This run uses the ASAP7 PDK with modified .lib files. The gates' delay, capacitance and power values were changed, so the results differ from those of the original ASAP7. The other PDK files (.lef, .gds, wire RC) are unchanged.

## src/rtl/scan_pkg.sv

```systemverilog
`default_nettype none
// ============================================================================
// Module   : scan_pkg
// Purpose  : Shared definitions for the scan sequencer: FSM state encoding
//            and the dwell/blank counter width.
// Ports    : none (package)
// Revision : 1.0  initial release
// ============================================================================
package scan_pkg;

  // Width of the dwell/blank down-counter.
  localparam int CNT_W = 8;

  typedef enum logic [1:0] {
    IDLE  = 2'd0,
    BLANK = 2'd1,
    DWELL = 2'd2
  } state_t;

endpackage : scan_pkg
`default_nettype wire

```

## src/rtl/next_line.sv

```systemverilog
`default_nettype none
// ============================================================================
// Module   : next_line
// Purpose  : Combinational search for the next set mask bit strictly after
//            the current line index, wrapping 3 -> 0. If only the current
//            bit is set, the search wraps back onto the current index.
// Ports    : cur     [1:0] in   current line index
//            mask    [3:0] in   line enable mask
//            nxt     [1:0] out  next selected line index
//            found         out  mask has at least one bit set
//            wrapped       out  the search passed index 3 to reach nxt
// Revision : 1.0  initial release
// ============================================================================
module next_line (
  input  logic [1:0] cur,
  input  logic [3:0] mask,
  output logic [1:0] nxt,
  output logic       found,
  output logic       wrapped
);

  logic [2:0] sum;

  // Scan distances 4 down to 1 so the nearest candidate overwrites the
  // farther ones. Bit 2 of the sum marks that the search passed index 3.
  always_comb begin
    nxt     = cur;
    wrapped = 1'b0;
    found   = |mask;
    sum     = 3'd0;
    for (int k = 4; k >= 1; k--) begin
      sum = {1'b0, cur} + 3'(k);
      if (mask[sum[1:0]]) begin
        nxt     = sum[1:0];
        wrapped = sum[2];
      end
    end
  end

endmodule : next_line
`default_nettype wire

```

## src/rtl/scan_sequencer.sv

```systemverilog
`default_nettype none
// ============================================================================
// Module   : scan_sequencer
// Purpose  : Steps a downstream 2-to-4 decoder through the lines selected by
//            mask. Each line gets BLANK_CYC cycles with enable low (index
//            already presented) followed by DWELL_CYC cycles with enable
//            high. Continuous (mode=0) or single-pass (mode=1) operation.
// Ports    : clk            in   rising-edge clock
//            rst            in   synchronous active-high reset
//            start          in   start a scan when idle
//            stop           in   abort the scan at the next edge
//            mode           in   0 = continuous, 1 = single pass
//            mask     [3:0] in   bit i set = line i scanned
//            sel_a          out  line index MSB (decoder input A)
//            sel_b          out  line index LSB (decoder input B)
//            enable         out  decoder enable, high only in DWELL
//            busy           out  high in BLANK or DWELL
//            done           out  one-cycle pulse on normal completion
// Revision : 1.0  initial release
// ============================================================================
module scan_sequencer
  import scan_pkg::*;
#(
  parameter int DWELL_CYC = 4,
  parameter int BLANK_CYC = 1
) (
  input  logic       clk,
  input  logic       rst,
  input  logic       start,
  input  logic       stop,
  input  logic       mode,
  input  logic [3:0] mask,
  output logic       sel_a,
  output logic       sel_b,
  output logic       enable,
  output logic       busy,
  output logic       done
);

  // Counters count down to zero, so a state lasting N cycles loads N-1.
  localparam logic [CNT_W-1:0] DWELL_LOAD = CNT_W'(DWELL_CYC - 1);
  localparam logic [CNT_W-1:0] BLANK_LOAD =
    (BLANK_CYC > 0) ? CNT_W'(BLANK_CYC - 1) : '0;

  state_t           state;
  logic [CNT_W-1:0] cnt;
  logic [1:0]       idx;
  logic             mode_q;

  logic [1:0]       search_from;
  logic [1:0]       nxt;
  logic             found;
  logic             wrapped;

  // From IDLE, searching after index 3 yields the lowest set bit.
  assign search_from = (state == IDLE) ? 2'd3 : idx;

  next_line u_next_line (
    .cur     (search_from),
    .mask    (mask),
    .nxt     (nxt),
    .found   (found),
    .wrapped (wrapped)
  );

  // idx is a flop, so the select lines are registered outputs.
  assign sel_a = idx[1];
  assign sel_b = idx[0];

  always_ff @(posedge clk) begin
    if (rst) begin
      state  <= IDLE;
      cnt    <= '0;
      idx    <= 2'd0;
      mode_q <= 1'b0;
      enable <= 1'b0;
      busy   <= 1'b0;
      done   <= 1'b0;
    end else begin
      done <= 1'b0;
      unique case (state)
        IDLE: begin
          if (start && !stop) begin
            if (!found) begin
              done <= 1'b1;
            end else begin
              idx    <= nxt;
              mode_q <= mode;
              busy   <= 1'b1;
              if (BLANK_CYC == 0) begin
                state  <= DWELL;
                cnt    <= DWELL_LOAD;
                enable <= 1'b1;
              end else begin
                state  <= BLANK;
                cnt    <= BLANK_LOAD;
              end
            end
          end
        end

        BLANK: begin
          if (stop) begin
            state  <= IDLE;
            cnt    <= '0;
            enable <= 1'b0;
            busy   <= 1'b0;
          end else if (cnt == '0) begin
            state  <= DWELL;
            cnt    <= DWELL_LOAD;
            enable <= 1'b1;
          end else begin
            cnt <= cnt - 1'b1;
          end
        end

        DWELL: begin
          if (stop) begin
            state  <= IDLE;
            cnt    <= '0;
            enable <= 1'b0;
            busy   <= 1'b0;
          end else if (cnt == '0) begin
            // Line selection: the mask is only consulted here.
            if (!found || (mode_q && wrapped)) begin
              state  <= IDLE;
              cnt    <= '0;
              enable <= 1'b0;
              busy   <= 1'b0;
              done   <= 1'b1;
            end else begin
              idx <= nxt;
              if (BLANK_CYC == 0) begin
                // Re-enter DWELL directly; enable stays high with no gap.
                cnt <= DWELL_LOAD;
              end else begin
                state  <= BLANK;
                cnt    <= BLANK_LOAD;
                enable <= 1'b0;
              end
            end
          end else begin
            cnt <= cnt - 1'b1;
          end
        end

        default: begin
          state  <= IDLE;
          cnt    <= '0;
          enable <= 1'b0;
          busy   <= 1'b0;
        end
      endcase
    end
  end

endmodule : scan_sequencer
`default_nettype wire

```

## config.mk

```make
export PLATFORM = asap7
export DESIGN_NAME = scan_sequencer
export DESIGN_NICKNAME = d
export VERILOG_FILES = /design/src/rtl/scan_pkg.sv /design/src/rtl/next_line.sv /design/src/rtl/scan_sequencer.sv
export SDC_FILE = /design/constraint.sdc
export NUM_CORES = 1
export LEC_CHECK = 0
export BUFFER_PORTS_ARGS = -buffer_cell BUFx4_ASAP7_75t_R
export CORE_ASPECT_RATIO = 0.5
export CORE_MARGIN = 2.5
export CORE_UTILIZATION = 40
export CORNER = WC
export CTS_CLUSTER_DIAMETER = 8
export DETAILED_ROUTE_END_ITERATION = 10
export GPL_ROUTABILITY_DRIVEN = 0
export SYNTH_ARGS = -nofsm -noshare
export SYNTH_HDL_FRONTEND = slang
export SYNTH_HIERARCHICAL = 1
export SYNTH_MINIMUM_KEEP_SIZE = 0
export SYNTH_SLANG_ARGS = --single-unit
export WC_NLDM_LIB_FILES = /design/modified/asap7sc7p5t_AO_RVT_SS_nldm_211120.lib /design/modified/asap7sc7p5t_INVBUF_RVT_SS_nldm_220122.lib /design/modified/asap7sc7p5t_OA_RVT_SS_nldm_211120.lib /design/modified/asap7sc7p5t_SIMPLE_RVT_SS_nldm_211120.lib /design/modified/asap7sc7p5t_SEQ_RVT_SS_nldm_220123.lib
```

## constraint.sdc

```tcl
# times in ps, capacitances in fF
create_clock -name clk -period 1548 [get_ports clk]
set_input_delay 77.4 -clock clk [delete_from_list [all_inputs] [get_ports clk]]
set_output_delay 77.4 -clock clk [all_outputs]
set_load 2 [all_outputs]
```

## asap7_excerpts/config.mk

```make
# From asap7/config.mk (excerpt)
# The design's config.mk overrides what is set with ?=.
export DONT_USE_CELLS          = *x1p*_ASAP7* *xp*_ASAP7*
export DONT_USE_CELLS          += SDF* ICG*
export IO_PLACER_H             ?= M4
export IO_PLACER_V             ?= M5
export PLACE_DENSITY ?= 0.60
export MIN_ROUTING_LAYER       ?= M2
export MIN_CLK_ROUTING_LAYER   ?= M4
export MAX_ROUTING_LAYER       ?= M7
```

## asap7_excerpts/tech.lef

```lef
# From asap7/lef/asap7_tech_1x_201209.lef (excerpt)
LAYER M2
  TYPE ROUTING ;
  DIRECTION HORIZONTAL ;
  WIDTH 0.018 ;
  PITCH 0.045 0.036 ;
END M2
LAYER M3
  TYPE ROUTING ;
  DIRECTION VERTICAL ;
  PITCH 0.036 ;
  WIDTH 0.018 ;
END M3
LAYER M4
  TYPE ROUTING ;
  DIRECTION HORIZONTAL ;
  PITCH 0.048 ;
  WIDTH 0.024 ;
END M4
LAYER M5
  TYPE ROUTING ;
  DIRECTION VERTICAL ;
  PITCH 0.048 ;
  WIDTH 0.024 ;
END M5
LAYER M6
  TYPE ROUTING ;
  DIRECTION HORIZONTAL ;
  PITCH 0.064 ;
  WIDTH 0.032 ;
END M6
LAYER M7
  TYPE ROUTING ;
  DIRECTION VERTICAL ;
  PITCH 0.064 ;
  WIDTH 0.032 ;
  TYPE ROUTING ;
  DIRECTION VERTICAL ;
END M7
# From asap7/lef/asap7sc7p5t_28_R_1x_220121a.lef (excerpt)
SITE asap7sc7p5t
  CLASS CORE ;
  SIZE 0.054 BY 0.270 ;
END asap7sc7p5t
```

## asap7_excerpts/setRC.tcl

```tcl
# From asap7/setRC.tcl (excerpt)
# Resistance in kohm and capacitance in fF, per um of wire. Final timing uses extracted values instead.
set_layer_rc -layer M2 -resistance 4.62311E-02 -capacitance 1.84542E-01
set_layer_rc -layer M3 -resistance 3.63251E-02 -capacitance 1.53955E-01
set_layer_rc -layer M4 -resistance 2.03083E-02 -capacitance 1.89434E-01
set_layer_rc -layer M5 -resistance 1.93005E-02 -capacitance 1.71593E-01
set_layer_rc -layer M6 -resistance 1.18619E-02 -capacitance 1.76146E-01
set_layer_rc -layer M7 -resistance 1.25311E-02 -capacitance 1.47030E-01
set_wire_rc -signal -resistance 3.23151E-02 -capacitance 1.73323E-01
set_wire_rc -clock -resistance 5.13971E-02 -capacitance 1.44549E-01
```

## asap7_excerpts/modified/cells.lib

```liberty
/* modified .lib (not the original values) */
/* An excerpt, not the whole library; the values are the modified ones that the flow read. It holds,
   for a selection of cell families, the type with the most instances after synthesis of run 1. Some
   cells of the worst setup path after synthesis of run 1 are included. Delay tables are given for
   some arcs of that path, cut to the rows and columns near its slews and loads. Where several
   tables fit an arc's edges, the slowest sets its delay; tables that set no delay on this path are
   left out. Further tables are examples, with their first few index points only. All files have the
   units and conditions of the first. Other cells, attributes and tables are omitted. */
/* /design/modified/asap7sc7p5t_AO_RVT_SS_nldm_211120.lib (modified) */
library (asap7sc7p5t_AO_RVT_SS_nldm_211120) {
  delay_model : table_lookup;
  capacitive_load_unit (1,ff);
  leakage_power_unit : "1pW";
  time_unit : "1ps";
  voltage_unit : "1V";
  nom_voltage : 0.63;
  lu_table_template (delay_template_7x7_x1) {
    variable_1 : input_net_transition;
    variable_2 : total_output_net_capacitance;
  }
  power_lut_template (power_template_7x7_x1) {
    variable_1 : input_transition_time;
    variable_2 : total_output_net_capacitance;
  }
  cell (AO21x1_ASAP7_75t_R) {
    area : 0.08748;
    leakage_power () {
      value : 2680.56;
    }
    pin (Y) {
      direction : output;
      function : "(A1 * A2) + (B)";
      internal_power () {
        related_pin : "B";
        when : "(!A1 * !A2)";
        rise_power (power_template_7x7_x1) {
          index_1 ("5, 10, 20");
          index_2 ("0.72, 1.44, 2.88");
          values ( \
            "0.0520175, 0.0537239, 0.055028", \
            "0.0505107, 0.0522831, 0.0537105", \
            "0.0477403, 0.0493086, 0.0510844" \
          );
        }
      }
    }
    pin (A1) {
      direction : input;
      capacitance : 0.45791;
    }
    pin (A2) {
      direction : input;
      capacitance : 0.470144;
    }
    pin (B) {
      direction : input;
      capacitance : 0.470935;
    }
  }
  cell (AO32x1_ASAP7_75t_R) {
    area : 0.11664;
    pin (Y) {
      direction : output;
      function : "(A1 * A2 * A3) + (B1 * B2)";
      timing () {
        related_pin : "A3";
        timing_sense : positive_unate;
        timing_type : combinational;
        when : "(A1 * A2 * B1 * !B2)";
        cell_rise (delay_template_7x7_x1) {
          index_1 ("10, 20, 40, 80");
          index_2 ("1.44, 2.88");
          values ( \
            "48.1931, 60.4249", \
            "50.7333, 62.9615", \
            "55.2621, 67.5262", \
            "62.7698, 75.2376" \
          );
        }
      }
    }
    pin (A1) {
      direction : input;
      capacitance : 0.41561;
    }
    pin (A2) {
      direction : input;
      capacitance : 0.34074;
    }
    pin (A3) {
      direction : input;
      capacitance : 0.383727;
    }
    pin (B1) {
      direction : input;
      capacitance : 0.369699;
    }
    pin (B2) {
      direction : input;
      capacitance : 0.332054;
    }
  }
}
/* /design/modified/asap7sc7p5t_INVBUF_RVT_SS_nldm_220122.lib (modified) */
library (asap7sc7p5t_INVBUF_RVT_SS_nldm_211120) {
  lu_table_template (delay_template_7x7_x1) {
    variable_1 : input_net_transition;
    variable_2 : total_output_net_capacitance;
  }
  cell (BUFx6f_ASAP7_75t_R) {
    area : 0.1458;
    leakage_power () {
      value : 5714.29;
    }
    pin (Y) {
      direction : output;
      function : "A";
      timing () {
        related_pin : "A";
        timing_sense : positive_unate;
        timing_type : combinational;
        cell_rise (delay_template_7x7_x1) {
          index_1 ("5, 10");
          index_2 ("2.88, 5.76");
          values ( \
            "17.6588, 20.9163", \
            "19.2944, 22.6074" \
          );
        }
      }
    }
    pin (A) {
      direction : input;
      capacitance : 0.996124;
    }
  }
  cell (INVx1_ASAP7_75t_R) {
    area : 0.04374;
    leakage_power () {
      value : 1025.38;
    }
    pin (Y) {
      direction : output;
      function : "!A";
      timing () {
        related_pin : "A";
        timing_sense : negative_unate;
        timing_type : combinational;
        cell_rise (delay_template_7x7_x1) {
          index_1 ("20, 40, 80, 160");
          index_2 ("0.72, 1.44, 2.88, 5.76");
          values ( \
            "19.6209, 25.8372, 37.8171, 61.5374", \
            "26.0163, 34.6058, 47.6085, 71.3974", \
            "34.4816, 46.4419, 64.402, 90.9947", \
            "45.1632, 61.7407, 86.8358, 124.125" \
          );
        }
      }
    }
    pin (A) {
      direction : input;
      capacitance : 0.491951;
    }
  }
}
/* /design/modified/asap7sc7p5t_OA_RVT_SS_nldm_211120.lib (modified) */
library (asap7sc7p5t_OA_RVT_SS_nldm_211120) {
  lu_table_template (delay_template_7x7_x1) {
    variable_1 : input_net_transition;
    variable_2 : total_output_net_capacitance;
  }
  cell (OA211x2_ASAP7_75t_R) {
    area : 0.11664;
    pin (Y) {
      direction : output;
      function : "(A1 * B * C) + (A2 * B * C)";
      timing () {
        related_pin : "B";
        timing_sense : positive_unate;
        timing_type : combinational;
        when : "(A1 * !A2 * C)";
        cell_rise (delay_template_7x7_x1) {
          index_1 ("10, 20");
          index_2 ("1.44, 2.88");
          values ( \
            "46.2978, 53.7986", \
            "49.3367, 56.8299" \
          );
        }
      }
    }
    pin (A1) {
      direction : input;
      capacitance : 0.493245;
    }
    pin (A2) {
      direction : input;
      capacitance : 0.524729;
    }
    pin (B) {
      direction : input;
      capacitance : 0.397787;
    }
    pin (C) {
      direction : input;
      capacitance : 0.40892;
    }
  }
  cell (OA21x2_ASAP7_75t_R) {
    area : 0.10206;
    leakage_power () {
      value : 2495.68;
    }
    pin (Y) {
      direction : output;
      function : "(A1 * B) + (A2 * B)";
    }
    pin (A1) {
      direction : input;
      capacitance : 0.559175;
    }
    pin (A2) {
      direction : input;
      capacitance : 0.591787;
    }
    pin (B) {
      direction : input;
      capacitance : 0.579453;
    }
  }
}
/* /design/modified/asap7sc7p5t_SIMPLE_RVT_SS_nldm_211120.lib (modified) */
library (asap7sc7p5t_SIMPLE_RVT_SS_nldm_211120) {
  lu_table_template (delay_template_7x7_x1) {
    variable_1 : input_net_transition;
    variable_2 : total_output_net_capacitance;
  }
  power_lut_template (power_template_7x7_x1) {
    variable_1 : input_transition_time;
    variable_2 : total_output_net_capacitance;
  }
  cell (AND2x2_ASAP7_75t_R) {
    area : 0.08748;
    leakage_power () {
      value : 3252.18;
    }
    pin (Y) {
      direction : output;
      function : "(A * B)";
      timing () {
        related_pin : "A";
        timing_sense : positive_unate;
        timing_type : combinational;
        cell_rise (delay_template_7x7_x1) {
          index_1 ("5, 10");
          index_2 ("1.44, 2.88, 5.76");
          values ( \
            "22.382, 26.8698, 34.7742", \
            "23.5098, 27.9955, 35.9054" \
          );
        }
      }
    }
    pin (A) {
      direction : input;
      capacitance : 0.474346;
    }
    pin (B) {
      direction : input;
      capacitance : 0.519811;
    }
  }
  cell (NAND2x1_ASAP7_75t_R) {
    area : 0.08748;
    leakage_power () {
      value : 1203.48;
    }
    pin (Y) {
      direction : output;
      function : "(!A) + (!B)";
      internal_power () {
        related_pin : "B";
        rise_power (power_template_7x7_x1) {
          index_1 ("5, 10, 20");
          index_2 ("0.72, 1.44");
          values ( \
            "0.10219, 0.105387", \
            "0.0979935, 0.101996", \
            "0.0947344, 0.0968933" \
          );
        }
      }
    }
    pin (A) {
      direction : input;
      capacitance : 0.786164;
    }
    pin (B) {
      direction : input;
      capacitance : 0.785777;
    }
  }
  cell (NAND2x2_ASAP7_75t_R) {
    area : 0.1458;
    pin (Y) {
      direction : output;
      function : "(!A) + (!B)";
      timing () {
        related_pin : "A";
        timing_sense : negative_unate;
        timing_type : combinational;
        cell_rise (delay_template_7x7_x1) {
          index_1 ("40, 80, 160");
          index_2 ("2.88, 5.76");
          values ( \
            "42.8068, 55.4879", \
            "57.7557, 74.0919", \
            "78.5832, 100.789" \
          );
        }
      }
    }
    pin (A) {
      direction : input;
      capacitance : 1.52254;
    }
    pin (B) {
      direction : input;
      capacitance : 1.62431;
    }
  }
  cell (NOR2x1_ASAP7_75t_R) {
    area : 0.08748;
    leakage_power () {
      value : 1339;
    }
    pin (Y) {
      direction : output;
      function : "(!A * !B)";
      timing () {
        related_pin : "A";
        timing_sense : negative_unate;
        timing_type : combinational;
        cell_rise (delay_template_7x7_x1) {
          index_1 ("5, 10, 20");
          index_2 ("0.72, 1.44, 2.88");
          values ( \
            "17.7098, 23.6154, 35.2977", \
            "19.7825, 25.732, 37.4623", \
            "23.3708, 29.3647, 41.1664" \
          );
        }
      }
    }
    pin (A) {
      direction : input;
      capacitance : 0.968411;
    }
    pin (B) {
      direction : input;
      capacitance : 0.984324;
    }
  }
  cell (OR2x2_ASAP7_75t_R) {
    area : 0.08748;
    leakage_power () {
      value : 1631.13;
    }
    pin (Y) {
      direction : output;
      function : "(A) + (B)";
      timing () {
        related_pin : "A";
        timing_sense : positive_unate;
        timing_type : combinational;
        cell_rise (delay_template_7x7_x1) {
          index_1 ("5, 10");
          index_2 ("1.44, 2.88, 5.76");
          values ( \
            "22.2639, 26.7926, 34.9892", \
            "23.8711, 28.3955, 36.6179" \
          );
        }
      }
    }
    pin (A) {
      direction : input;
      capacitance : 0.458843;
    }
    pin (B) {
      direction : input;
      capacitance : 0.472216;
    }
  }
  cell (XNOR2x1_ASAP7_75t_R) {
    area : 0.17496;
    leakage_power () {
      value : 3988.36;
    }
    pin (Y) {
      direction : output;
      function : "(A * B) + (!A * !B)";
      timing () {
        related_pin : "A";
        timing_sense : positive_unate;
        timing_type : combinational;
        when : "B";
        cell_rise (delay_template_7x7_x1) {
          index_1 ("5, 10");
          index_2 ("0.72, 1.44, 2.88");
          values ( \
            "31.8064, 35.6388, 41.9204", \
            "33.4232, 37.1666, 43.6783" \
          );
        }
      }
    }
    pin (A) {
      direction : input;
      capacitance : 1.44882;
    }
    pin (B) {
      direction : input;
      capacitance : 1.458;
    }
  }
}
/* /design/modified/asap7sc7p5t_SEQ_RVT_SS_nldm_220123.lib (modified) */
library (asap7sc7p5t_SEQ_RVT_SS_nldm_220123) {
  lu_table_template (delay_template_7x7) {
    variable_1 : input_net_transition;
    variable_2 : total_output_net_capacitance;
  }
  power_lut_template (passive_power_template_7x1) {
    variable_1 : input_transition_time;
  }
  cell (DFFHQNx1_ASAP7_75t_R) {
    area : 0.2916;
    leakage_power () {
      value : 3337.13;
    }
    pin (QN) {
      direction : output;
      function : "IQN";
      timing () {
        related_pin : "CLK";
        timing_sense : non_unate;
        timing_type : rising_edge;
        cell_fall (delay_template_7x7) {
          index_1 ("5, 10");
          index_2 ("1.44, 2.88, 5.76");
          values ( \
            "64.8913, 75.8767, 91.87", \
            "66.4105, 77.4069, 93.4046" \
          );
        }
      }
    }
    pin (CLK) {
      direction : input;
      capacitance : 0.339445;
      internal_power () {
        when : "(!D * !QN)";
        fall_power (passive_power_template_7x1) {
          index_1 ("5, 10, 20");
          values ( \
            "0.288833, 0.287487, 0.284865" \
          );
        }
      }
    }
    pin (D) {
      direction : input;
      capacitance : 0.398792;
    }
    ff (IQN,IQNN) {
      clocked_on : "CLK";
      next_state : "!D";
    }
  }
}
```

(results with the modified .lib)
-- After elaboration in Yosys (flattened, before gate mapping)
Index checks and enable logic that the tools add are counted.
- add/sub/neg operators: 5
- magnitude comparators: 4
- reduce and logical (&&, ||, !) cells: 15
- bitwise gates (word level): 1
- equal/unequal tests: 11
- mux-type cells: 56
- operators by type and width (cell ; number):
    $mux 8 ; 6
    $mux 2 ; 16
    $mux 1 ; 24
    $pmux 8 s3 ; 1
    $lt 2x3->1 const B ; 4
    $ne 2x2->1 const B ; 5
    $ne 3x3->1 const B ; 3
    $bmux 1 s2 ; 4
    $logic_not 8->1 ; 1
    $sub 8x1->8 const B ; 1
    $add 2x2->3 const B ; 2
    $pmux 1 s3 ; 2
    $pmux 2 s3 ; 1
    $reduce_and 3->1 ; 2
    $reduce_and 6->1 ; 1
    $reduce_and 5->1 ; 1
    $pmux 2 s2 ; 1
    $reduce_and 4->1 ; 1
    $reduce_or 4->1 ; 1
    $add 2x1->3 const B ; 1
    $add 2x3->3 const B ; 1
    $eq 2x1->1 const B ; 1
    $eq 2x2->1 const B ; 1
    $logic_and 1x1->1 ; 2
    other kinds (8) ; 9
- bits of input ports: 9
- logic and storage cells: 99
- bits in registers: 16

-- Logic depth before layout (Yosys ltp)
Gate-level depths: netlist of run 1.
- depth after elaboration: 15
- mapped depth: 10
- gate-level depth less buffers: 10

-- Cells and area by module
The synthesis of run 1 kept the hierarchy.
- by module, submodules not included (module ; seq. area each (µm²) ; times used ; cells an instance ; area each (µm²)):
    scan_sequencer ; 4.666 ; 1 ; 97 ; 12.553
    next_line ; 0.000 ; 1 ; 20 ; 2.027

-- Least setup slack after synthesis of run 1
OpenSTA, ideal clock, no wires.
- kind: reg2reg
- start: reg state[0]
- end: reg idx[0]
- setup time: 24.9 ps
- slack: 1021.9 ps
- cell stages (with the launch flop): 11
- data arrival time: 501.2 ps
- path buffers: 0
- period minus slack after synthesis: 526.1 ps
- cells stage by stage: DFFHQNx1 NAND2x2 NAND2x1 INVx1 AOI21x1 OA211x2 INVx1 OA21x2 AO32x1 AO21x1 OA211x2
- cells in the longest elaborated chain, start to end: 13
- RTL lines (element ; line ; RTL):
    from (decl) ; scan_sequencer.sv:45 ; state_t state;
    from (signal assigned) ; scan_sequencer.sv:72 ; state <= IDLE;
    from (signal assigned) ; scan_sequencer.sv:91 ; state <= DWELL;
    from (signal assigned) ; scan_sequencer.sv:95 ; state <= BLANK;
    $logic_not 2->1 * ; scan_sequencer.sv:56 ; assign search_from = (state == IDLE) ? 2'd3 : idx;
    $mux 2 * ; scan_sequencer.sv:56 ;
    via search_from[0] ; scan_sequencer.sv:50 ; logic [1:0] search_from;
    $add 2x3->3 ; next_line.sv:32 ; sum = {1'b0, cur} + 3'(k);
    $bmux 1 s2 ; next_line.sv:33 ; if (mask[sum[1:0]]) begin
    $mux 1 (not written as such) ; next_line.sv:33 ;
    $mux 1 (3 in a row) ; next_line.sv:33 ;
    $mux 1 * ; next_line.sv:33 ;
    via wrapped ; scan_sequencer.sv:53 ; logic wrapped;
    $logic_and 1x1->1 * ; scan_sequencer.sv:125 ; if (!found || (mode_q && wrapped)) begin
    $logic_or 1x1->1 * ; scan_sequencer.sv:125 ;
    $ne 2x2->1 (no line) * ; - ;
    $reduce_and 6->1 (no line) * ; - ;
    to (signal assigned) ; scan_sequencer.sv:87 ; idx <= nxt;
    to (signal assigned) ; scan_sequencer.sv:132 ; idx <= nxt;
    to (decl) ; scan_sequencer.sv:47 ; logic [1:0] idx;
Mark *: on every way through the listed nets, which the timed path passes. The rest lies on a longest branch. The select of a mux whose other input is x is not followed.
A chain may end at the register's enable or synchronous reset.

-- Final worst setup path of run 1
- start: reg state[0]
- end: reg idx[1]
The elaborated chain is that of the path after synthesis.

-- The excerpt's cells in the synthesized netlist of run 1
- cells by type (cell ; number ; total area (µm²)):
    DFFHQNx1 ; 16 ; 4.666
    INVx1 ; 14 ; 0.612
    AO21x1 ; 10 ; 0.875
    NAND2x1 ; 10 ; 0.875
    OA21x2 ; 8 ; 0.816
    OA211x2 ; 7 ; 0.816
    AND2x2 ; 7 ; 0.612
    NOR2x1 ; 5 ; 0.437
    OR2x2 ; 4 ; 0.350
    XNOR2x1 ; 2 ; 0.350
    NAND2x2 ; 2 ; 0.292
    BUFx6f ; 1 ; 0.146
    AO32x1 ; 1 ; 0.117
    other types (16) ; 30 ; 3.616
    all cells ; 117 ; 14.580

-- Slew, load and delay along the worst setup path after synthesis of run 1
OpenSTA, ideal clock, no wires.
- kind: reg2reg
- clock arrival at the launching flip-flop: 0.0 ps
- arc by arc (cell ; arc ; edge in and out ; input slew (ps) ; output load (fF) ; cell delay (ps) ; output arrival (ps)):
    DFFHQNx1 ; CLK -> QN ; rise -> fall ; 0.0 ; 3.96 ; 80.3 ; 80.3
    NAND2x2 ; A -> Y ; fall -> rise ; 54.6 ; 3.58 ; 51.7 ; 132.0
    NAND2x1 ; B -> Y ; rise -> fall ; 59.4 ; 1.90 ; 38.3 ; 170.3
    INVx1 ; A -> Y ; fall -> rise ; 44.0 ; 2.89 ; 49.4 ; 219.7
    AOI21x1 ; A1 -> Y ; rise -> fall ; 65.0 ; 0.52 ; 28.0 ; 247.6
    OA211x2 ; A2 -> Y ; fall -> fall ; 29.9 ; 0.49 ; 59.0 ; 306.6
    INVx1 ; A -> Y ; fall -> rise ; 22.6 ; 0.59 ; 19.3 ; 325.9
    OA21x2 ; A2 -> Y ; rise -> rise ; 20.9 ; 1.40 ; 39.7 ; 365.6
    AO32x1 ; A3 -> Y ; rise -> rise ; 22.3 ; 1.73 ; 53.7 ; 419.3
    AO21x1 ; A2 -> Y ; rise -> rise ; 41.9 ; 0.40 ; 39.0 ; 458.3
    OA211x2 ; B -> Y ; rise -> rise ; 16.6 ; 0.40 ; 42.9 ; 501.2
- data arrival time: 501.2 ps
- data required time: 1523.1 ps
- slack: 1021.9 ps

(results with the modified .lib)
==> flow_summary.json, run 1 <==
{
  "status": "completed",
  "setup_ws_ps": 977.3,
  "dieArea_um2": 125.5,
  "port_buffers": 13,
  "dr_wl_m3_um": 125,
  "pre_cts_ws_ps": 976.9,
  "vias_per_cell": 6.087,
  "synth-seq-cells": 16,
  "layout_common_cells": "DFFHQNx1 (16), INVx1 (14), BUFx4 (13)",
  "power_density_nw_per_um2": 1164,
  "critPathSlowestCell": "DFFHQNx1",
  "grt_usage_pct": 2.542,
  "tritoncts": "done",
  "die_w_um": 13.54,
  "syn_avg_cell_area_um2": 0.1246,
  "first_iter_violations": 23,
  "wl_m4_um": 20,
  "start_util_pct": 42.46,
  "wl_um": 254,
  "nNetsFinal": 141,
  "layout_commonest_cell": "DFFHQNx1",
  "syn_area_um2": 14.58,
  "h-tree-depth": 1,
  "holdWs_ps": 52.53,
  "maxSlewHeadroom_pct": 57.24,
  "die_h_um": 9.269,
  "ir_drop_mv": 0.2938,
  "critPathArrivalTime_ps": 611,
  "worst-slew-pin-transition_ps": 136.8,
  "wire_per_inst_um": 1.578,
  "fin_crit_sh_pct": 36.87,
  "ioPinCount": 14,
  "power_leakage_nw": 261.4,
  "cp-start-kind": "flip-flop",
  "dp_cells": 157,
  "grt_max_degree": 10,
  "coreArea_um2": 34.34,
  "cts_made_buffers": 3,
  "max_freq_mhz": 1752,
  "clk_pin_slew_ps": 36,
  "num_rows": 15,
  "wl_m2_um": 98,
  "clock_latency_ps": 53,
  "ys_warn_count": 33,
  "postCtsSetupRepairBufs": 0,
  "grt_overflow_total": 0,
  "dpl_cell_area_um2": 16.48,
  "cp-end-kind": "flip-flop",
  "setup_tns_ps": 0,
  "postSynthNetCount": 126,
  "utilization_pct": 49.13,
  "drcViolationCount": 0,
  "dp_hpwl_um": 206.3,
  "instances_no_fill": 161,
  "diodes": 0,
  "cp_cell_sequence": "NAND2x2 > NAND2x1 > AO21x1 > OA211x2 > INVx1 > OA21x2 > AO32x1 > NAND2x1 > OA211x2",
  "rsz0062_at_grt": "no",
  "worstHoldPathType": "primary input to flip-flop",
  "top_layer_used": "M5",
  "ant_nets": 0,
  "cp_slowest_stage_delay_ps": 95,
  "seq_area_frac_synth_pct": 32.00,
  "dr.pass1.iters": 2,
  "root_buffer": "BUFx2",
  "area_growth_pct": 15.70,
  "ctsResizeCount": 0,
  "grt_pass1_vias": 928,
  "maxCapViolations": 0,
  "grt_pass1_wl_um": 415,
  "setup_violations": 0,
  "maxSlewViolCount": 0,
  "drive_gt1_share_pct": 38.93,
  "finalInstanceArea_um2": 16.87,
  "total_power_uw": 19.64,
  "hold_violations": 0,
  "crit_required_ps": 1589,
  "period_minus_slack_ps": 570.7,
  "worstPathMaxFanout": 8,
  "hold_buffers": 0,
  "ctsLongestPathBuffers": 2,
  "fin_skew_ps": 4.126,
  "clock-sinks": 16,
  "synth_cells": 117,
  "path_class": "flip-flop to flip-flop",
  "num_vias": 980,
  "synth.distinct_cells": 29
}
-- cells in the mapped netlist, drive strengths merged --
library cell / n / area (um2)
DFFHQN: 16 / 4.666
INV: 15 / 0.6707
NAND2: 12 / 1.166
AO21: 10 / 0.8748
AOI21: 8 / 0.9331
OA21: 8 / 0.8165
AND2: 7 / 0.6124
OA211: 7 / 0.8165
AND3: 5 / 0.6707
NOR2: 5 / 0.4374
OR2: 5 / 0.4666
AND4: 3 / 0.3208
BUF: 3 / 0.3062
OR3: 3 / 0.2624
OAI21: 2 / 0.2333
XNOR2: 2 / 0.3499
AO221: 1 / 0.1458
AO31: 1 / 0.2333
AO32: 1 / 0.1166
AOI211: 1 / 0.1750
AOI221: 1 / 0.2041
OR4: 1 / 0.1021
-- registers in the layout, indices dropped and copies added (netlist names) --
signal / flops
busy: 1
cnt: 8
done: 1
enable: 1
idx: 2
mode_q: 1
state: 2
-- layer usage --
metal / global-route usage [%] / vias up
M1: - / 427
M2: 4.917 / 514
M3: 4.993 / 30
M4: 1.464 / 9
M5: 1.039 / 0
M6: 0 / 0
M7: 0 / -
-- worst max-delay path: cells and delay by family, from the launching register on --
kind	cells	cell delay, ps
AND/OR/NAND/NOR	3	171
AO/OA/AOI/OAI	5	273
flip-flops	1	95
buffers and inverters	1	17
-- cell families (layout without fill, tap and decap cells) --
family,after synthesis,after routing,synth area share (%)
DFF,16,16,32.00
xor gates and xnor gates,2,2,2.400
and+or+nand+nor,41,41,27.70
AOI/OAI and AO/OA,40,40,31.20
buffers and inverters,18,32,6.700
-- where the power goes --
group / switching, mW / total (mW) / leakage (nW) / internal, mW
Clock: 0.00276 / 0.00452 / 6.19 / 0.00175
Combinational: 0.00403 / 0.00733 / 210 / 0.00309
Sequential: 0.000808 / 0.00779 / 44.7 / 0.00694
-- final timing paths --
check             startpoint      to  slack [ps]  depth (start not counted)
setup / recovery    state[0]  idx[1]         977                          9
hold / removal           rst  enable          53                          2
setup reg to reg    state[0]  idx[1]         977                          9
hold reg to reg       cnt[7]  cnt[7]          85                          2
-- cell type report --
class                      instances  area, um2
multi-input combinational         83      8.938
tap                               30     0.8748
clock buffer                       4     0.3937
timing repair buffer              13      1.327
inverter                          15     0.6707
fill                             189      17.47
sequential                        16      4.666
No activity file was read; power rests on OpenSTA's default activity.
==> run 2, diff against run 1 <==
==> constraint.sdc (replaced) <==
# times in ps, capacitances in fF
create_clock -name clk -period 530 [get_ports clk]
set_input_delay 26.5 -clock clk [delete_from_list [all_inputs] [get_ports clk]]
set_output_delay 26.5 -clock clk [all_outputs]
set_load 2 [all_outputs]
(results with the modified .lib)
==> run 2 against run 1 <==
  * Setup slack got worse by 940 ps
  * Largest cell class unchanged
  * Global-route usage about the same
  * Cell area rose by 3.3%
==> flow_summary.json, run 2 (synthesis gave the netlist of run 1 again) <==
{
  "power_density_nw_per_um2": 3284,
  "rsz0062_at_grt": "no",
  "grt_pass1_vias": 940,
  "worstHoldPathType": "primary input to flip-flop",
  "path_class": "flip-flop to flip-flop",
  "crit_path_frequent_cell": "NAND2x2",
  "setup_tns_ps": 0,
  "critPathArrivalTime_ps": 531,
  "dp_hpwl_um": 208.4,
  "die_w_um": 13.54,
  "clock_latency_ps": 52,
  "cp_slowest_stage_delay_ps": 80,
  "layout_common_cells": "DFFHQNx1 (16), INVx1 (14), BUFx4 (13)",
  "grt_usage_pct": 2.531,
  "ioPinCount": 14,
  "layout_commonest_cell": "DFFHQNx1",
  "ir_drop_mv": 0.8062,
  "num_rows": 15,
  "status": "completed",
  "cp-end-kind": "flip-flop",
  "clock-sinks": 16,
  "period_minus_slack_ps": 495.6,
  "nNetsFinal": 146,
  "power_leakage_nw": 274.2,
  "maxSlewViolCount": 0,
  "h-tree-depth": 1,
  "grt_util_m4_pct": 1.336,
  "drcViolationCount": 0,
  "diodes": 0,
  "max_freq_mhz": 2018,
  "crit_family": "compound AO/OA/AOI/OAI gates",
  "dp_cells": 162,
  "maxSlewHeadroom_pct": 72.41,
  "fillerInstances": 181,
  "hold_violations": 0,
  "grt_max_degree": 10,
  "root_buffer": "BUFx2",
  "maxCapViolations": 0,
  "cp_cell_sequence": "NAND2x2 > NAND2x2 > INVx1 > AOI21x1 > OA211x2 > INVx1 > OA21x2 > AO32x1 > NAND2x2 > OA211x2",
  "critPathSlowestCell": "DFFHQNx1",
  "instances_no_fill": 166,
  "grt_overflow_total": 0,
  "grt_pass1_wl_um": 417,
  "dr.pass1.iters": 2,
  "cts_made_buffers": 3,
  "area_growth_pct": 19.50,
  "tritoncts": "done",
  "die_h_um": 9.269,
  "worst-slew-pin-transition_ps": 88.29,
  "coreArea_um2": 34.34,
  "use_m3_pct": 4.703,
  "ctsLongestPathBuffers": 2,
  "wl_um": 248,
  "worstPathMaxFanout": 4,
  "first_iter_violations": 12,
  "fin_crit_sh_pct": 93.51,
  "top_register": "cnt",
  "clk_pin_slew_ps": 34,
  "cp-start-kind": "flip-flop",
  "vias_per_cell": 5.922,
  "top_usage_layer": "M2",
  "port_buffers": 13,
  "start_util_pct": 42.46,
  "fin_skew_ps": 3.518,
  "num_vias": 983,
  "path_buf_inv": 2,
  "reg_top3": "cnt: 8 flops, idx: 2 flops, state: 2 flops",
  "grtUsagem2_pct": 5.331,
  "dieArea_um2": 125.5,
  "drive_gt1_share_pct": 42.65,
  "setup_violations": 0,
  "wire_per_inst_um": 1.494,
  "ant_nets": 0,
  "crit_required_ps": 566,
  "largest_reg_flops": 8
}
==> run 2: cell types whose count changed in the layout (fill, tap and decap cells not counted) <==
cell,before,now
NAND2x1,10,8
BUFx3,0,5
NAND2x2,2,4
==> run 2: layout make-up <==
type	instances	area [um2]	share of cell area [%]
timing repair buffer	18	1.764	10.13
sequential	16	4.666	26.78
clock buffer	4	0.3937	2.259
inverter	15	0.6707	3.849
tap	30	0.8748	5.021
multi-input combinational	83	9.054	51.97
==> run 2: final timing paths <==
path,startpoint,end,slack (ps),cells past startpoint
max,state[1],idx[0],34,10
min,rst,enable,4,2
max reg2reg,state[1],idx[0],34,10
min reg2reg,cnt[7],cnt[7],86,2
==> run 2: where the power goes <==
part / internal [mW] / switching (mW)
Clock: 0.00512 / 0.00763
Sequential: 0.0203 / 0.00226
Combinational: 0.00953 / 0.0121
Total: 0.0349 / 0.0220
==> run 2: per-stage QoR <==
stage | total power, mW | util, % | setup slack [ps] | cell area [um2] | hold WS, ps
6_report | 0.05722 | 50.74 | 34.41 | 17.42 | 3.866
3_5_place_dp | 0.04505 | 49.26 | 21.01 | 16.91 | 64.38
5_1_grt | 0.06011 | 50.74 | 10.80 | 17.42 | 1.366
2_1_floorplan | 0.04093 | - | 3.926 | 14.58 | 61.09
4_1_cts | 0.05759 | 50.40 | 13.77 | 17.31 | 2.764
3_3_place_gp | 0.04506 | 49.26 | 29.70 | 16.91 | 64.20
==> run 2: routing by layer <==
metal	vias up	routed length [um]	part of all wire, %
M1	437	-	-
M2	514	106	43
M3	23	114	46
M4	9	16	6.5
M5	0	10	4.0
M6	0	0	0
M7	-	0	0
==> run 2: timing repair <==
item,4_1_cts,5_1_grt
gates resized for setup,0,2
endpoints found under the setup margin,0,2
hold buffers,0,0
setup buffers,0,0
==> run 3, diff against run 2 <==
--- a/config.mk
+++ b/config.mk
@@ -13,6 +13,7 @@
 export CTS_CLUSTER_DIAMETER = 8
 export DETAILED_ROUTE_END_ITERATION = 10
 export GPL_ROUTABILITY_DRIVEN = 0
+export PLACE_DENSITY = 0.67
 export SYNTH_ARGS = -nofsm -noshare
 export SYNTH_HDL_FRONTEND = slang
 export SYNTH_HIERARCHICAL = 1
(results with the modified .lib)
==> run 3 against run 2 <==
  * Cell area decreased by 1.3%
  * Via count increased by 0.81%
  * Hold slack improved by 1.8 ps
  * Die area unchanged
  * Non-clock buffer count unchanged
  * Largest power group unchanged
==> flow_summary.json, run 3 (synthesis gave the netlist of run 1 again) <==
{
  "ctsLongestPathBuffers": 2,
  "p_clk_share_pct": 17.9,
  "root_buffer": "BUFx2",
  "maxSlewHeadroom_pct": 73.36,
  "reg2reg_to": "idx[0]",
  "layout_commonest_cell": "DFFHQNx1",
  "die_w_um": 13.54,
  "clock_latency_ps": 52,
  "drcViolationCount": 0,
  "grt_usage_pct": 2.602,
  "r2r_cells": 10,
  "diodes": 0,
  "period_minus_slack_ps": 505.4,
  "maxCapViolations": 0,
  "num_rows": 15,
  "setup_violations": 0,
  "path_class": "flip-flop to flip-flop",
  "wl_m4_um": 16,
  "power_density_nw_per_um2": 3148,
  "wl_m2_um": 96,
  "holdPathEnd": "enable",
  "clk_pin_slew_ps": 32,
  "hold_start": "rst",
  "coreArea_um2": 34.34,
  "cp-end-kind": "flip-flop",
  "fillerInstances": 184,
  "hold_buffers": 0,
  "grt_max_degree": 10,
  "dp_hpwl_um": 209.9,
  "worstHoldPathType": "primary input to flip-flop",
  "layout_common_cells": "DFFHQNx1 (16), INVx1 (14), BUFx4 (13)",
  "p_comb_share_pct": 40.3,
  "top_register": "cnt",
  "switchingPower_uw": 21.59,
  "port_buffers": 13,
  "p_seq_share_pct": 41.8,
  "cp-start-kind": "flip-flop",
  "crit_required_ps": 569,
  "hold_depth": 2,
  "grt_pass1_vias": 979,
  "h-tree-depth": 1,
  "netSwitchingFraction_pct": 39.89,
  "rr_startpoint": "state[1]",
  "dr.pass1.iters": 2,
  "grt_pass1_wl_um": 429,
  "critPathArrivalTime_ps": 544,
  "ioPinCount": 14,
  "dieArea_um2": 125.5,
  "hold_violations": 0,
  "fin_crit_sh_pct": 95.35,
  "max_freq_mhz": 1979,
  "die_h_um": 9.269,
  "cts_made_buffers": 3,
  "area_growth_pct": 17.90,
  "dr_wl_m3_um": 123,
  "setup_tns_ps": 0,
  "finalInstanceArea_um2": 17.19,
  "internal_power_uw": 32.26,
  "r2r_slack_ps": 25,
  "largest_reg_flops": 8,
  "worst-slew-pin-transition_ps": 85.26,
  "ir_drop_mv": 0.7577,
  "nNetsFinal": 146,
  "fin_skew_ps": 3.601,
  "num_vias": 991,
  "first_iter_violations": 10,
  "ant_nets": 0,
  "wl_um": 250,
  "grt_overflow_total": 0,
  "vias_per_cell": 6.006,
  "reg_top3": "cnt: 8 flops, idx: 2 flops, state: 2 flops",
  "clock-sinks": 16,
  "drive_gt1_share_pct": 41.48,
  "start_util_pct": 42.46,
  "rsz0062_at_grt": "no",
  "power_leakage_nw": 270.1,
  "worstPathMaxFanout": 4,
  "maxSlewViolCount": 0,
  "status": "completed",
  "dpl_cell_area_um2": 16.83,
  "wire_per_inst_um": 1.515,
  "tritoncts": "done"
}
==> run 3: cell types whose count changed in the layout (fill, tap and decap cells not counted), sizes merged <==
cell,delta
BUF,-1
==> run 3: worst max-delay path by stage <==
stage                   from      to  slack, ps  cells past startpoint
global placement    state[1]  idx[1]         20                     10
finish              state[1]  idx[0]         25                     10
global route        state[1]  idx[1]        0.6                     10
detailed placement  state[1]  idx[1]         10                     10
floorplan           state[0]  idx[0]          4                     10
CTS                 state[1]  idx[0]         11                     10
==> run 3: cell type report <==
cell class,count,area [um2],share of cell area [%]
Inverter,15,0.6707,3.902
Clock buffer,3,0.2187,1.272
Multi-Input combinational cell,83,8.996,52.33
Timing Repair Buffer,18,1.764,10.26
Tap cell,30,0.8748,5.089
Sequential cell,16,4.666,27.14
==> run 3: what timing repair did <==
item / in CTS / in global routing
endpoints found under the setup margin: 0 / 2
setup buffers: 0 / 1
gates resized for setup: 0 / 1
==> run 3: stage by stage <==
stage	power (mW)	setup WS (ps)	std cells	hold slack, ps	utilization (%)
floorplan	0.04093	3.926	117	61.09	-
global placement	0.04495	19.70	161	65.51	49.00
detailed placement	0.04502	9.594	161	65.24	49.00
CTS	0.05433	10.52	164	4.782	49.64
global route	0.05688	0.6316	165	3.196	50.06
finish	0.05411	24.62	165	5.628	50.06
==> run 3: critical path: stages (launching register included) <==
cell and delay [ps]:
DFFHQNx1 83, NAND2x2 33, NAND2x2 34, INVx1 33
AOI21x1 23, OA211x2 45, INVx1 16, OA21x2 45
AO32x1 69, NAND2x1 52, OA211x2 58
==> run 3: power groups by stage <==
| stage | combinational (mW) | sequential [mW] | clock [mW] |
|---|---|---|---|
| after floorplan | 0.0179 | 0.0231 | 0 |
| after global routing | 0.0232 | 0.0228 | 0.0109 |
| after CTS | 0.0218 | 0.0226 | 0.00988 |
| after global placement | 0.0217 | 0.0233 | 0 |
| after detailed placement | 0.0217 | 0.0233 | 0 |
| final | 0.0218 | 0.0226 | 0.00968 |
==> run 3: per-layer routing <==
| metal | part of all wire [%] | track usage (%) |
|---|---|---|
| M6 | 0 | 0 |
| M4 | 6.4 | 1.209 |
| M2 | 38 | 5.081 |
| M3 | 49 | 5.113 |
| M5 | 5.6 | 1.298 |
| M7 | 0 | 0 |
